## src/rtl/uart_pkg.sv

```systemverilog
// Shared definitions for the UART receive path: FSM state encoding and
// baud-setup limits.
package uart_pkg;

    localparam int DEF_SETUP_W = 24;
    localparam int MIN_SETUP   = 16;

    typedef enum logic [2:0] {
        ST_IDLE  = 3'd0,
        ST_START = 3'd1,
        ST_DATA  = 3'd2,
        ST_STOP  = 3'd3,
        ST_BREAK = 3'd4
    } rx_state_t;

endpackage

```

## src/rtl/uart_bit_sync.sv

```systemverilog
// Multi-flop synchronizer for a single asynchronous bit; flops reset to
// RESET_VAL so an idle-high line looks idle straight out of reset.
module uart_bit_sync #(
    parameter int   SYNC_STAGES = 2,
    parameter logic RESET_VAL   = 1'b1
) (
    input  logic i_clk,
    input  logic i_reset_n,
    input  logic i_d,
    output logic o_q
);

    logic [SYNC_STAGES-1:0] sync_q;

    always_ff @(posedge i_clk or negedge i_reset_n) begin
        if (!i_reset_n) begin
            sync_q <= {SYNC_STAGES{RESET_VAL}};
        end else begin
            sync_q <= {sync_q[SYNC_STAGES-2:0], i_d};
        end
    end

    assign o_q = sync_q[SYNC_STAGES-1];

endmodule

```

## src/rtl/uart_rx_frontend.sv

```systemverilog
// 8N1 UART receiver: mid-bit sampling with one baud down-counter, start-glitch
// rejection, frame-error flag and break detection.
module uart_rx_frontend
    import uart_pkg::*;
#(
    parameter int SETUP_W     = DEF_SETUP_W,
    parameter int SYNC_STAGES = 2
) (
    input  logic               i_clk,
    input  logic               i_reset_n,
    input  logic [SETUP_W-1:0] i_setup,
    input  logic               i_uart_rx,
    output logic               o_wr,
    output logic [7:0]         o_data,
    output logic               o_frame_err,
    output logic               o_break
);

    rx_state_t          state_q;
    logic [SETUP_W-1:0] cnt_q;
    logic [SETUP_W-1:0] baud_q;
    logic [2:0]         bit_idx_q;
    logic [7:0]         shift_q;
    logic               line;
    logic [SETUP_W-1:0] setup_c;

    function automatic logic [SETUP_W-1:0] clamp_setup(input logic [SETUP_W-1:0] s);
        if (s < SETUP_W'(MIN_SETUP)) begin
            return SETUP_W'(MIN_SETUP);
        end
        return s;
    endfunction

    function automatic logic [SETUP_W-1:0] half_bit(input logic [SETUP_W-1:0] b);
        return (b >> 1) - SETUP_W'(1);
    endfunction

    uart_bit_sync #(
        .SYNC_STAGES (SYNC_STAGES),
        .RESET_VAL   (1'b1)
    ) u_sync (
        .i_clk     (i_clk),
        .i_reset_n (i_reset_n),
        .i_d       (i_uart_rx),
        .o_q       (line)
    );

    assign setup_c = clamp_setup(i_setup);

    always_ff @(posedge i_clk or negedge i_reset_n) begin
        if (!i_reset_n) begin
            state_q     <= ST_IDLE;
            cnt_q       <= '0;
            bit_idx_q   <= '0;
            o_wr        <= 1'b0;
            o_data      <= '0;
            o_frame_err <= 1'b0;
            o_break     <= 1'b0;
        end else begin
            o_wr        <= 1'b0;
            o_frame_err <= 1'b0;
            case (state_q)
                ST_IDLE: begin
                    if (!line) begin
                        state_q <= ST_START;
                        cnt_q   <= half_bit(setup_c);
                    end
                end
                ST_START: begin
                    if (cnt_q != '0) begin
                        cnt_q <= cnt_q - SETUP_W'(1);
                    end else if (!line) begin
                        state_q   <= ST_DATA;
                        cnt_q     <= baud_q - SETUP_W'(1);
                        bit_idx_q <= '0;
                    end else begin
                        // Line went back high before mid-start: treat as a glitch.
                        state_q <= ST_IDLE;
                    end
                end
                ST_DATA: begin
                    if (cnt_q != '0) begin
                        cnt_q <= cnt_q - SETUP_W'(1);
                    end else begin
                        cnt_q     <= baud_q - SETUP_W'(1);
                        bit_idx_q <= bit_idx_q + 3'd1;
                        if (bit_idx_q == 3'd7) begin
                            state_q <= ST_STOP;
                        end
                    end
                end
                ST_STOP: begin
                    if (cnt_q != '0) begin
                        cnt_q <= cnt_q - SETUP_W'(1);
                    end else begin
                        o_data      <= shift_q;
                        o_wr        <= 1'b1;
                        o_frame_err <= ~line;
                        if (line) begin
                            state_q <= ST_IDLE;
                        end else begin
                            // Only an all-zero frame with a zero stop bit is a true break.
                            state_q <= ST_BREAK;
                            o_break <= (shift_q == 8'h00);
                        end
                    end
                end
                ST_BREAK: begin
                    if (line) begin
                        state_q <= ST_IDLE;
                        o_break <= 1'b0;
                    end
                end
                default: state_q <= ST_IDLE;
            endcase
        end
    end

    // Datapath registers: baud latched at frame start, LSB-first shift at each data mid-bit.
    always_ff @(posedge i_clk) begin
        if (state_q == ST_IDLE && !line) begin
            baud_q <= setup_c;
        end
        if (state_q == ST_DATA && cnt_q == '0) begin
            shift_q <= {line, shift_q[7:1]};
        end
    end

endmodule

```

## config.mk

```make
export PLATFORM = ihp-sg13g2
export DESIGN_NAME = uart_rx_frontend
export DESIGN_NICKNAME = d
export VERILOG_FILES = /design/src/rtl/uart_pkg.sv /design/src/rtl/uart_bit_sync.sv /design/src/rtl/uart_rx_frontend.sv
export SDC_FILE = /design/constraint.sdc
export NUM_CORES = 1
export LEC_CHECK = 0
export BUFFER_PORTS_ARGS = -buffer_cell sg13g2_buf_1
export CELL_PAD_IN_SITES_DETAIL_PLACEMENT = 1
export CELL_PAD_IN_SITES_GLOBAL_PLACEMENT = 2
export CORE_UTILIZATION = 30
export CTS_CLUSTER_SIZE = 6
export DETAILED_ROUTE_END_ITERATION = 8
export HOLD_SLACK_MARGIN = 0.02
export PLACE_DENSITY_LB_ADDON = 0.1
export SLEW_MARGIN = 20
export SYNTH_ARGS = -nofsm -noshare
export SYNTH_HDL_FRONTEND = slang
export SYNTH_SLANG_ARGS = --single-unit
```

## constraint.sdc

```tcl
create_clock -name i_clk -period 1.5 [get_ports i_clk]
set_clock_uncertainty 0.15 [all_clocks]
set_input_delay 0.3 -clock i_clk [delete_from_list [all_inputs] [get_ports i_clk]]
set_output_delay 0.3 -clock i_clk [all_outputs]
set_load 0.05 [all_outputs]
```

# Word level (Yosys, flattened, before mapping)
# Index checks and enable logic that the tools add are counted.
# word_totals
out_inout_bits	11
input_bits	27
wordCells	77
reg_bits	75
# op_classes
reduce_logical	15
bitwise_logic	2
order_cmp	1
n_eq_ne	15
mux	30
add_sub_neg	4
# ops
cell	count
$mux 24	7
$pmux 24 s4	1
$sub 24x1->24 const B	2
$mux 3	10
$logic_not 24->1	1
$lt 24x5->1 const B	1
$reduce_bool 24->1	1
$sub 23x1->24 const B	1
$ne 2x2->1 const B	8
$pmux 3 s5	1
$reduce_and 4->1	3
$logic_not 8->1	1
$mux 1	8
$eq 3x2->1 const B	2
$eq 3x3->1 const B	2
$pmux 3 s2	1
$reduce_and 6->1	1
$reduce_bool 2->1	2
$reduce_bool 4->1	1
$add 3x1->3 const B	1
$eq 3x1->1 const B	1
$logic_not 3->1	1
$ne 3x3->1 const B	1
$logic_and 1x1->1	2
6 further kinds	7

# Depth between registers and ports, before layout
# Gate-level depths: netlist of run 1.
# logic_depth
ltp_word	6
ltp_mapped	10
ltp_nobuf	6

# Hierarchy
# A second synthesis of run 1 with hierarchy kept.
# unflattened
cells_unflattened	551
hier_area_um2	8679.6
# by_module_without_submodules
module	cells_each	area_per_inst_um2	instances	seq_area_each_um2
uart_rx_frontend	547	8567.1	1	3576.2
uart_bit_sync	4	112.5	1	98.0

# Least setup slack after synthesis of run 1
# Ideal clock, no wire load.
# synth_timing
kind	register -> register
from	register cnt_q[0]
to	register shift_q[1]
slack_ps	-44
period_less_slack_ps	1544
arrival_ps	1271
setup_ps	123
stages_incl_launch_ff	9
t_required_ps	1227
cell_sequence	dfrbpq_1 > buf_16 > nor4_2 > and4_2 > buf_8 > nand2_2 > nor3_2 > buf_8 > mux2_2
# synth_via
elab_chain_cells	2
# synth_lines
item	line	rtl
start: declaration	uart_rx_frontend.sv:20	logic [SETUP_W-1:0] cnt_q;
start signal: assignment	uart_rx_frontend.sv:66	cnt_q <= half_bit(setup_c);
start signal: assignment	uart_rx_frontend.sv:71	cnt_q <= cnt_q - SETUP_W'(1);
start signal: assignment	uart_rx_frontend.sv:74	cnt_q <= baud_q - SETUP_W'(1);
$logic_not 24->1	uart_rx_frontend.sv:124	if (state_q == ST_DATA && cnt_q == '0) begin
$logic_and 1x1->1	uart_rx_frontend.sv:124	
end signal: assignment	uart_rx_frontend.sv:125	shift_q <= {line, shift_q[7:1]};
end: declaration	uart_rx_frontend.sv:23	logic [7:0] shift_q;
# Every way passes these cells.
# A chain may end at the register's enable or synchronous reset.

# Final worst setup path of run 1
# layout_timing
from	register cnt_q[0]
to	register cnt_q[14]
# layout_via
elab_chain_cells	3
elab_cells_between_ends	9
classes_between	add/sub (1); eq/ne (2); mux (4); reduce/logical (2)
# layout_lines
item	line	rtl
$sub 24x1->24 / $reduce_bool 24->1 (equally long branches)	n/a	
$mux 24, or another cell as far along	uart_rx_frontend.sv:93	if (cnt_q != '0) begin
$pmux 24 s4 / $reduce_and 4->1 (equally long branches)	n/a	
# Parallel ways exist; a longest one is shown, timed or not. The select of a mux whose other input is x is not followed.

==> impl.org, run 1 <==
** Timing
- PnR worst setup slack :: -0.0872 ns
- The number of pins exceeding their max-slew limit in the final report was 0.
- In the finished design, the share of the clock period the worst path needs comes to 106%.
- Maximum frequency from static timing analysis :: 630 MHz
- Pins over their fanout limit :: 1
- Total negative setup slack :: -1.33 ns
- The worst path in the final design needs a cycle of 1.59 ns, including I/O delays and setup.
- Transition time at the pin with the least slew margin :: 0.250 ns
- The final-report hold violation count was 0.
- The tightest hold path in the finished design has a slack of 0.0455 ns.
- Setup repair after global routing could not meet its margin everywhere.
- Max-slew headroom at the worst pin :: 90.0%
- Setup Viol. Count Final :: 42

** Power
- Power spread over the standard cell area amounts to ~650 nW/um^2.
- Total Power Consumption :: 7.56 mW
- Max IR drop VDD :: 9.46 mV
- P_leak :: 1020 nW

** Synthesis
- Yosys instantiated no cell more often than sg13g2_dfrbpq_1.
- Portion of the post-synthesis area used by sequential elements :: 42.8%
- Dominant cell type by area after synthesis :: sg13g2_dfrbpq_1
- In the post-synthesis netlist, the biggest area contributors are sg13g2_dfrbpq_1 43%, sg13g2_o21ai_1 7.0%, sg13g2_mux2_1 4.9%.
- Synthesis Warnings :: 1
- The most used flip-flop cell after synthesis is sg13g2_dfrbpq_1.
- The cell area that synthesis handed to floorplanning was ~8600 sq um.
- After synthesis, the mean cell area works out to 16.3 sq um.
- Unique cell type count in the Yosys netlist :: 39
- Top cells by instance count after synthesis :: 75 x sg13g2_dfrbpq_1, 66 x sg13g2_o21ai_1, 41 x sg13g2_nand2_1
- Number of synthesized register bits :: 75
- In this run the biggest area consumer among cell types represents between 40% and 50% of the synthesized area.
- Synthesis produced 528 cells.

** Die
- Width of the chip :: 204 um
- Well-tap cell count :: 0
- Core region area :: about 28000 sq um
- Die Area :: 41700 sq um
- Vertical die dimension :: between 200 and 250 um
- Starting Density :: 30.6%
- IO Count :: 38
- Count of standard-cell rows :: 44

** Run status
- The run finished, with violations left.
- The checks that failed: max-fanout violations, negative setup slack.

** Place
- Number of placed instances, taps included :: 763
- The placed instances occupy a cell area of around 10000 sq um.
- Once detailed placement completed, the half-perimeter wirelength came to 18900 um.
- Routability-driven placement congestion ratio :: 0.484
- Prior to clock tree synthesis, the placed netlist has a worst setup slack of -0.229 ns.
- Number of port buffers :: 37

** Drt
- The first TritonRoute pass finished after 4 iterations.
- DRC errors left :: 0
- Number of antenna-violating nets in the routed design :: 0
- Post-detailed-routing wire length :: 23200 um
- Via density per instance :: between 5 and 6
- Mean routed wirelength per cell :: 28.9 um
- Vias :: 4747
- After the first detailed-routing iteration, the DRC count stood at 233.

** Layout
- The count of cells in the finished layout, fillers not included, comes to roughly 800.
- Ant diodes :: 0
- Fill cell count :: 2005
- Compared with the post-synthesis result, the final layout area differs by 35.3%.
- After routing the design area is between 10000 and 15000 sq um.
- Final-stage net count :: just over 800
- At the end of the flow the core is filled with cells to 41.4%.
- Proportion of layout cells with a drive suffix above 1 :: 16.2%

** Setup path
- STA classifies the critical path startpoint as a flop.
- Arr. time, crit path :: 1.61 ns
- In this run the worst path has a maximum fanout of 6.
- The critical path in this run is classified as reg2reg.
- Required @ worst endpoint :: 1.53 ns
- Kind of end point of the critical path :: flop

** Clock network
- Maximum buffer depth of the clock tree :: 2
- Master cell of the clock root buffer :: sg13g2_buf_8
- Clock slew at reported path FFs :: about 0.030 ns
- Clock tree from TritonCTS :: built
- In this run, CTS created clock tree buffers numbering 17.
- Clock Latency Late Sink :: about 0.30 ns
- H-tree depth reported by CTS :: 4
- Clock tree synthesis found a total of 75 sinks.

** Global routing
- In the global route stage, Metal3 resource usage came out at roughly 12%.
- Remaining global-route overflow :: 0
- Metal4 GRT Util :: less than 1%
- Wire length of the first global-routing pass :: between 30000 and 40000 um
- Global-route total usage across every layer :: 7.73%
- Initial antenna violation count :: 0
- Entering global routing, the biggest net connects 17 pins.
- In the global route stage, Metal2 resource usage came out at 19.5%.
- The number of global-route vias before repair is between 5000 and 6000.
- Grt peak-use layer :: Metal2

** Flow run
- Across the run, the number of max-cap violations was 0.

** Min path
- Min-delay worst type :: reg2reg
layout make-up:
| cell class | count | area [sq um] | area share (%) |
|---|---|---|---|
| timing repair buffer | 257 | 2340 | 20.2 |
| tie | 32 | 232 | 2.00 |
| clock buffer | 17 | 749 | 6.45 |
| multi-input combinational | 396 | 4460 | 38.4 |
| inverter | 22 | 120 | 1.03 |
| sequential | 75 | 3680 | 31.7 |
| clock inverter | 5 | 27.2 | 0.234 |
worst paths after layout:
path | start | to | slack [ns] | cells past startpoint
worst max register to register | cnt_q[0] | cnt_q[14] | -0.09 | 8
worst min register to register | u_sync.sync_q[0] | u_sync.sync_q[1] | 0.05 | 0
max in group asynchronous | i_reset_n | o_data[6] | 0.75 | 3
min in group asynchronous | i_reset_n | state_q[1] | 0.15 | 2
worst max-delay path | cnt_q[0] | cnt_q[14] | -0.09 | 8
worst min-delay path | u_sync.sync_q[0] | u_sync.sync_q[1] | 0.05 | 0
metal layers:
layer,wire [um],part of all wire (%),up-vias
Metal1,-,-,2480
Metal2,12400,54,2196
Metal3,10100,43,71
Metal4,706,3.0,0
Metal5,0,0,-
power breakdown:
part           switching, mW  internal [mW]  total (mW)
sequential             0.219           3.41        3.62
clock                  0.732           1.61        2.34
combinational          0.882          0.713        1.60
total                   1.83           5.72        7.56
registers in the layout, summed over array words and instances (netlist names):
register	cells
baud_q	24
cnt_q	24
o_data	8
shift_q	8
bit_idx_q	3
state_q	3
u_sync.sync_q	2
o_break	1
o_frame_err	1
o_wr	1
worst max-delay path: stages, from the launching register on:
cell and delay [ns]:
sg13g2_dfrbpq_2 0.18, sg13g2_nor4_2 0.21, sg13g2_and4_2 0.29, sg13g2_buf_8 0.10, sg13g2_a21oi_2 0.11, sg13g2_buf_2 0.13, sg13g2_and2_1 0.08, sg13g2_o21ai_1 0.11
sg13g2_nand3_1 0.10
cells by family (layout without fill, tap and decap cells):
kind of cell | Yosys count | in the layout | synth area share (%)
xor gates and xnor gates | 28 | 28 | 4.74
AOI/OAI and AO/OA | 125 | 125 | 14.8
other | 1 | 32 | 0.0846
buffers and inverters | 56 | 301 | 6.96
muxes | 29 | 29 | 6.26
DFF | 75 | 75 | 42.8
and+or+nand+nor | 214 | 214 | 24.4
repair_timing:
item,CTS,global route
resized for setup,24,26
hold buffers,2,0
pin swaps,22,15
endpoints found under the hold margin,2,0
setup buffers,9,11
setup endpoints to repair,54,57
layout by cell type, fill, tap and decap left out, types with 18 or more instances in the layout:
cell,synthesis,layout
sg13g2_a21oi_1,19,18
sg13g2_a22oi_1,19,19
sg13g2_buf_1,9,196
sg13g2_buf_2,10,28
sg13g2_buf_8,8,21
sg13g2_dfrbpq_1,75,71
sg13g2_inv_1,22,27
sg13g2_mux2_1,23,23
sg13g2_nand2_1,41,36
sg13g2_nand3_1,24,24
sg13g2_nor2_1,29,26
sg13g2_nor4_2,9,18
sg13g2_o21ai_1,66,66
sg13g2_tiehi,1,32
Note: power is estimated with default switching activity, not from simulation.
==> run 2, diff against run 1 <==
- clock period: 1.5 -> 1.87 ns (I/O delays scaled with it)
==> run 2 against run 1 <==
Effect of this change: the run ends with max-fanout violations unresolved; hold slack gained 0.046 ns; sequential share of layout area is 4.7 points higher; critical path depth shrank 1; global-route usage down 0.86 points; combinational power fell by 44%; largest cell class unchanged; critical endpoint is now cnt_q[0].
==> impl.org, run 2 (synthesis results as in run 1) <==
** Timing
- The final-report hold violation count is 0.
- Final critical delay including setup and external delays :: 1.71 ns
- The number of max-fanout violations in the final report is 1.
- Setup repair after global routing missed its margin :: false
- Maximum frequency from static timing analysis :: 584 MHz
- The number of pins exceeding their max-slew limit in the final report came to 0.
- Headroom to the max-slew limit came out at 82.3%.
- Setup Viol. Count Final :: 0
- In the post-route analysis, the smallest setup slack over all paths is 0.157 ns.
- For the pin with the worst max-slew slack, the measured transition is 0.443 ns.
- Share of the clock period used by the worst path after layout :: 91.6%
- On the final layout, the worst hold slack is 0.0915 ns.

** Setup path
- Critical register-to-register path endpoint :: cnt_q[0]
- Required @ worst endpoint :: between 1.5 and 2 ns
- The most critical setup path has its startpoint at cnt_q[0].
- Worst R2R Path Depth :: 7
- Crit Path Max Fanout :: 8
- Startpoint of the worst-slack reg-to-reg timing path :: cnt_q[0]
- The critical path is of the reg2reg type.
- STA classifies the critical path endpoint as a flop.
- CP startpoint kind :: flop
- Worst R2R Setup Slack :: about 0.16 ns
- In this run the worst setup path terminates at cnt_q[0].
- Arr. time, crit path :: 1.74 ns

** Power
- VDD sags by at most 4.51 mV.
- For this design the ratio of total power to cell area is 570 nW/um^2.
- P_leak :: 1120 nW
- The share of total power dissipated in the clock network is 32.4%.
- In this run, the combinational gates consume roughly 16% of the power.
- The analysis attributes to net switching a power of 1.34 mW.
- Net switching is 23.2% of the power.
- Share of total power in sequential cells :: roughly 52%
- Cell internal power was estimated by the tool at 4.42 mW.

** Drt
- Vias :: between 4000 and 5000
- First DRT Iteration DRCs :: between 200 and 250
- Mean routed wirelength per cell :: 31.0 um
- Via density per instance :: 6.35
- For this block, the routed nets add up to about 20000 um of wire.
- For this run, design rule violations remaining after detail routing come to 0.
- Number of antenna-violating nets in the routed design :: 0
- Before antenna repair, the detailed router went through 4 iterations.

** Flow run
- Max-cap violations in this run came to 0.

** Place
- Setup Slack @ Placement :: -0.148 ns
- Number of port buffers :: 37
- HPWL Detailed :: 16500 um
- Routability-driven placement congestion ratio :: 0.473

** Die
- During I/O placement, the number of pins put on the boundary was 38.
- Once the floorplan was initialized, standard cells occupied 30.6% of the core.
- The design received a total of 0 well taps at floorplan.
- The die covers 41700 sq um.
- The floorplan step defined a core boundary enclosing 28000 sq um.
- The die is 204 um wide.
- The initialized floorplan defines 44 standard-cell rows.
- Vertical die dimension :: 204 um

** Global routing
- The number of global-route vias before repair was 4734.
- Remaining global-route overflow :: 0
- Global-route total usage across every layer :: 6.88%
- The number of antenna violations at the first check in global routing is 0.
- The first global-routing pass estimated 32000 um of wire.
- Maximum number of pins on one net before global-route repair :: 17

** Clock network
- In this run the deepest clock path goes through 2 buffers.
- TritonCTS built the clock tree.
- After clock tree synthesis, the clock-pin slew on the worst setup and hold paths is roughly 0.03 ns.
- The tree built by TritonCTS fans out to 75 sinks.
- Number of buffers inserted during clock tree synthesis :: 17
- H-tree depth reported by CTS :: 4
- The clock reaches the later pin of the worst-skew pair after 0.30 ns.
- The cell sitting at the root of the clock tree is a sg13g2_buf_8.

** Run status
- The run finished, with violations left.
- Failing checks :: max-fanout violations

** Min path
- Min-delay src :: i_setup[0]
- Min-delay worst type :: in2reg
- The worst hold path passes through 3 cells.

** Layout
- Ant diodes :: 0
- The largest registers in the layout are baud_q (24), cnt_q (24).
- Proportion of layout cells with a drive suffix above 1 :: 9.64%
- Compared with the post-synthesis result, the final layout area differs by 17.5%.
- For this run, the post-layout net count is 688.
- The library cell used most frequently in the layout, excluding fill and tap cells, is sg13g2_buf_1.
- Leaving out fill and tap cells, the most frequent cells in the layout are 96 x sg13g2_buf_1, 75 x sg13g2_dfrbpq_1, 66 x sg13g2_o21ai_1.
-- run 2: stage by stage --
stage / util [%] / TNS (ns) / instances / cell area [sq um] / power, mW
2_1_floorplan: - / 0 / 559 / 8810 / 3.62
3_3_place_gp: 33.0 / -0.631 / 637 / 9250 / 3.89
3_5_place_dp: 33.0 / -0.755 / 637 / 9250 / 3.91
4_1_cts: 35.8 / 0 / 660 / 10000 / 5.81
5_1_grt: 36.0 / 0 / 664 / 10100 / 6.04
6_report: 36.0 / 0 / 664 / 10100 / 5.75
-- run 2: power by group through the flow --
| stage | Sequential [mW] | Combinational, mW | Clock [mW] |
|---|---|---|---|
| floorplan | 2.93 | 0.689 | 0 |
| global placement | 3.01 | 0.879 | 0 |
| detailed placement | 3.02 | 0.892 | 0 |
| CTS | 3.00 | 0.898 | 1.91 |
| global route | 3.05 | 1.01 | 1.98 |
| finish | 3.00 | 0.889 | 1.87 |
-- run 2: critical path, cell delays in order (launching register included) --
cell and delay, ns:
sg13g2_dfrbpq_1 0.24, sg13g2_nor4_2 0.25, sg13g2_and4_2 0.28, sg13g2_a21o_1 0.26, sg13g2_buf_2 0.19, sg13g2_buf_1 0.11, sg13g2_nand2_1 0.06, sg13g2_o21ai_1 0.04
-- run 2: repair_timing --
item	in CTS	in global routing
hold buffers	1	1
setup buffers	0	3
gates resized for setup	0	1
endpoints found under the hold margin	1	1
setup endpoints to repair	0	14
-- run 2: metal layers --
metal | vias up | global-route usage [%] | routed length (um)
Metal1 | 2203 | - | -
Metal3 | 46 | 11.4 | 9550
Metal5 | - | 0 | 0
Metal2 | 1968 | 16.4 | 10600
Metal4 | 0 | 0.246 | 380
-- run 2: how the worst min path moves through the flow --
stage | to
finish | baud_q[0]
global route | baud_q[0]
detailed placement | u_sync.sync_q[1]
global placement | u_sync.sync_q[1]
floorplan | u_sync.sync_q[1]
CTS | u_sync.sync_q[0]
-- run 2: layout make-up --
class	instances	area [sq um]
Timing Repair Buffer	117	971
Sequential cell	75	3670
Clock inverter	5	27.2
Clock buffer	17	749
Fill cell	2007	17900
Tie cell	32	232
Inverter	22	120
Multi-Input combinational cell	396	4310
==> run 3, diff against run 2 <==
- CORE_UTILIZATION: 30 -> 44
==> run 3 against run 2 <==
Effect of this change: the flow still finishes with violations (max-fanout violations); non-clock buffer count increased by 7; first-iteration DRC count decreased by 0.43%; setup slack got worse by 0.051 ns; die area decreased by 27%; core utilization increased by 17 points; clock-buffer cell count unchanged; register-to-register slack got worse by 0.05 ns; critical path type unchanged; largest cell class unchanged; largest power group unchanged.
==> impl.org, run 3 (synthesis results as in run 1) <==
** Flow run
- Across the run, the number of max-cap violations was 0.

** Die
- The die is 175 um tall.
- During tapcell insertion the tool placed 0 well taps.
- For this design the top-level I/O count stands at 38.
- Width of the chip :: 175 um
- Count of standard-cell rows :: 36
- Once the floorplan was initialized, standard cells occupied 45.3% of the core.
- The die covers 30500 sq um.
- In this run the standard cell core region covers roughly 19000 sq um.

** Timing
- For the pin with the worst max-slew slack, the measured transition is 0.393 ns.
- Final hold slack :: approximately 0.045 ns
- After layout, the minimum clock period comes to 1.76 ns.
- Max-slew headroom at the worst pin :: between 80% and 90%
- Setup repair after global routing missed its margin :: true
- Dividing the final minimum period by the clock period gives between 90% and 100%.
- Max-slew violation count :: 0
- Final Hold Violating Endpoints :: 0
- Derived from the worst setup path, the maximum achievable clock frequency is 567 MHz.
- Setup Viol. Count Final :: 0
- Pins over their fanout limit :: 1

** Setup path
- Chain of cells forming the critical path :: nor4_2 > buf_1 > nand4_1 > buf_2 > nor4_2 > nand4_1 > a22oi_1 > nand2b_1
- Largest stage delay on the critical path :: 0.30 ns
- Slowest stage cell, crit path :: sg13g2_nor4_2
- Critical path start-end classification :: reg2reg
- Of all nets on the critical path, the largest fanout is 7.
- CP startpoint kind :: flop
- For the worst setup path, the data required time is 1.90 ns.
- Arr. time, crit path :: 1.80 ns
- Kind of end point of the critical path :: flop

** Drt
- Routed length on Metal3 :: approximately 8600 um
- Metal2 routed wirelength after detailed routing :: 10400 um
- For this block, the routed nets add up to 19400 um of wire.
- Via density per instance :: 6.53
- Detailed routing placed a total of 381 um of wire on Metal4.
- Number of antenna-violating nets in the routed design :: 0
- After detailed routing, the average wire length per cell comes to 29.0 um.
- Initial DRT Pass Iterations :: 4
- The final route contains 4381 vias.
- First DRT Iteration DRCs :: 231
- For this run, design rule violations remaining after detail routing come to 0.

** Power
- Max IR drop VDD :: 11.7 mV
- P_leak :: roughly 540 nW
- Power comes to 5.81 mW.
- Power per Cell Area :: 573 nW/um^2

** Clock network
- Clock Latency Late Sink :: 0.30 ns
- Clock-pin slew was measured on the worst setup and hold paths at 0.03 ns.
- The cell sitting at the root of the clock tree is a sg13g2_buf_8.
- Number of buffers inserted during clock tree synthesis :: 17
- H-tree depth reported by CTS :: 4
- TritonCTS built the clock tree.
- CTS saw 75 sinks.
- The clock passes through at most 2 buffers.

** Layout
- The library cell used most frequently in the layout, excluding fill and tap cells, is sg13g2_buf_1.
- Compared with the post-synthesis result, the final layout area differs by 18.1%.
- The largest registers in the layout are baud_q (24), cnt_q (24).
- In the layout the commonest cells are 108 x sg13g2_buf_1, 75 x sg13g2_dfrbpq_1, 66 x sg13g2_o21ai_1.
- Final-stage net count :: between 600 and 700
- Once layout is complete, the utilization of the core stands at 53.5%.
- Final Instance Count excl. Fillers :: 671
- The number of antenna diodes in the final layout is 0.
- Post-Layout Inst Area :: 10100 sq um
- Cells with a size suffix above 1 make up 9.09% of the layout.

** Global routing
- Maximum number of pins on one net before global-route repair :: 17
- Number of global-route vias before repair :: 4630
- Global-route total usage across every layer :: 8.91%
- Initial antenna violation count :: 0
- Remaining global-route overflow :: 0
- Wire length of the first global-routing pass :: 30800 um

** Run status
- The checks that failed: max-fanout violations.
- Status :: finished with violations

** Min path
- The path class of the tightest hold or removal check is reg2reg.

** Place
- Number of port buffers :: 37
- Number of placed instances, taps included :: 641
- Routability-driven placement congestion ratio :: roughly 0.49
- HPWL Detailed :: 15300 um
- In this run the cell area measured after placement is 9280 sq um.
-- run 3: cell count changes in the layout (fill, tap and decap cells not counted), sizes merged --
cell	before	now
dlygate4sd3	2	1
buf	132	140
-- run 3: area by class of cell --
cell class,instances,area [sq um]
clock buffer,17,749
multi-input combinational,396,4320
sequential,75,3670
timing repair buffer,124,1010
clock inverter,5,27.2
inverter,22,120
fill,1308,8810
tie,32,232
-- run 3: power by group --
part | total, mW | internal (mW) | switching (mW)
combinational | 0.946 | 0.423 | 0.524
clock | 1.86 | 1.29 | 0.571
sequential | 3.00 | 2.73 | 0.275
total | 5.81 | 4.44 | 1.37
-- run 3: metrics by stage --
stage | setup TNS, ns | setup WS, ns
5_1_grt | -0.0330 | -0.0200
4_1_cts | 0 | 0.0626
6_report | 0 | 0.106
2_1_floorplan | 0 | 0.325
3_5_place_dp | -0.141 | -0.0738
3_3_place_gp | -0.0493 | -0.0493
-- run 3: final timing paths --
path,from,endpoint,slack [ns],cells past startpoint
setup / recovery,cnt_q[3],o_break,0.11,8
max in group asynchronous,i_reset_n,u_sync.sync_q[0],0.81,3
hold / removal,u_sync.sync_q[0],u_sync.sync_q[1],0.05,0
setup reg to reg,cnt_q[3],o_break,0.11,8
min in group asynchronous,i_reset_n,cnt_q[3],0.24,1
hold reg to reg,u_sync.sync_q[0],u_sync.sync_q[1],0.05,0
-- run 3: per-layer routing --
metal,global-route usage (%),up-vias,share of wire (%)
Metal4,0,0,2.0
Metal1,-,2218,-
Metal5,0,-,0
Metal2,22.7,2100,54
Metal3,13.9,63,44
-- run 3: what timing repair did --
| action | CTS | global route |
|---|---|---|
| gates resized for setup | 0 | 2 |
| hold buffers | 1 | 0 |
| endpoints found under the hold margin | 1 | 0 |
| setup endpoints to repair | 0 | 12 |
| setup buffers | 0 | 7 |
-- run 3: critical path: cells and delay by family, from the launching register on --
kind	cells	cell delay (ns)
AOI/OAI and AO/OA	1	0.10
and+or+nand+nor	5	0.91
DFF	1	0.20
buffers and inverters	2	0.28
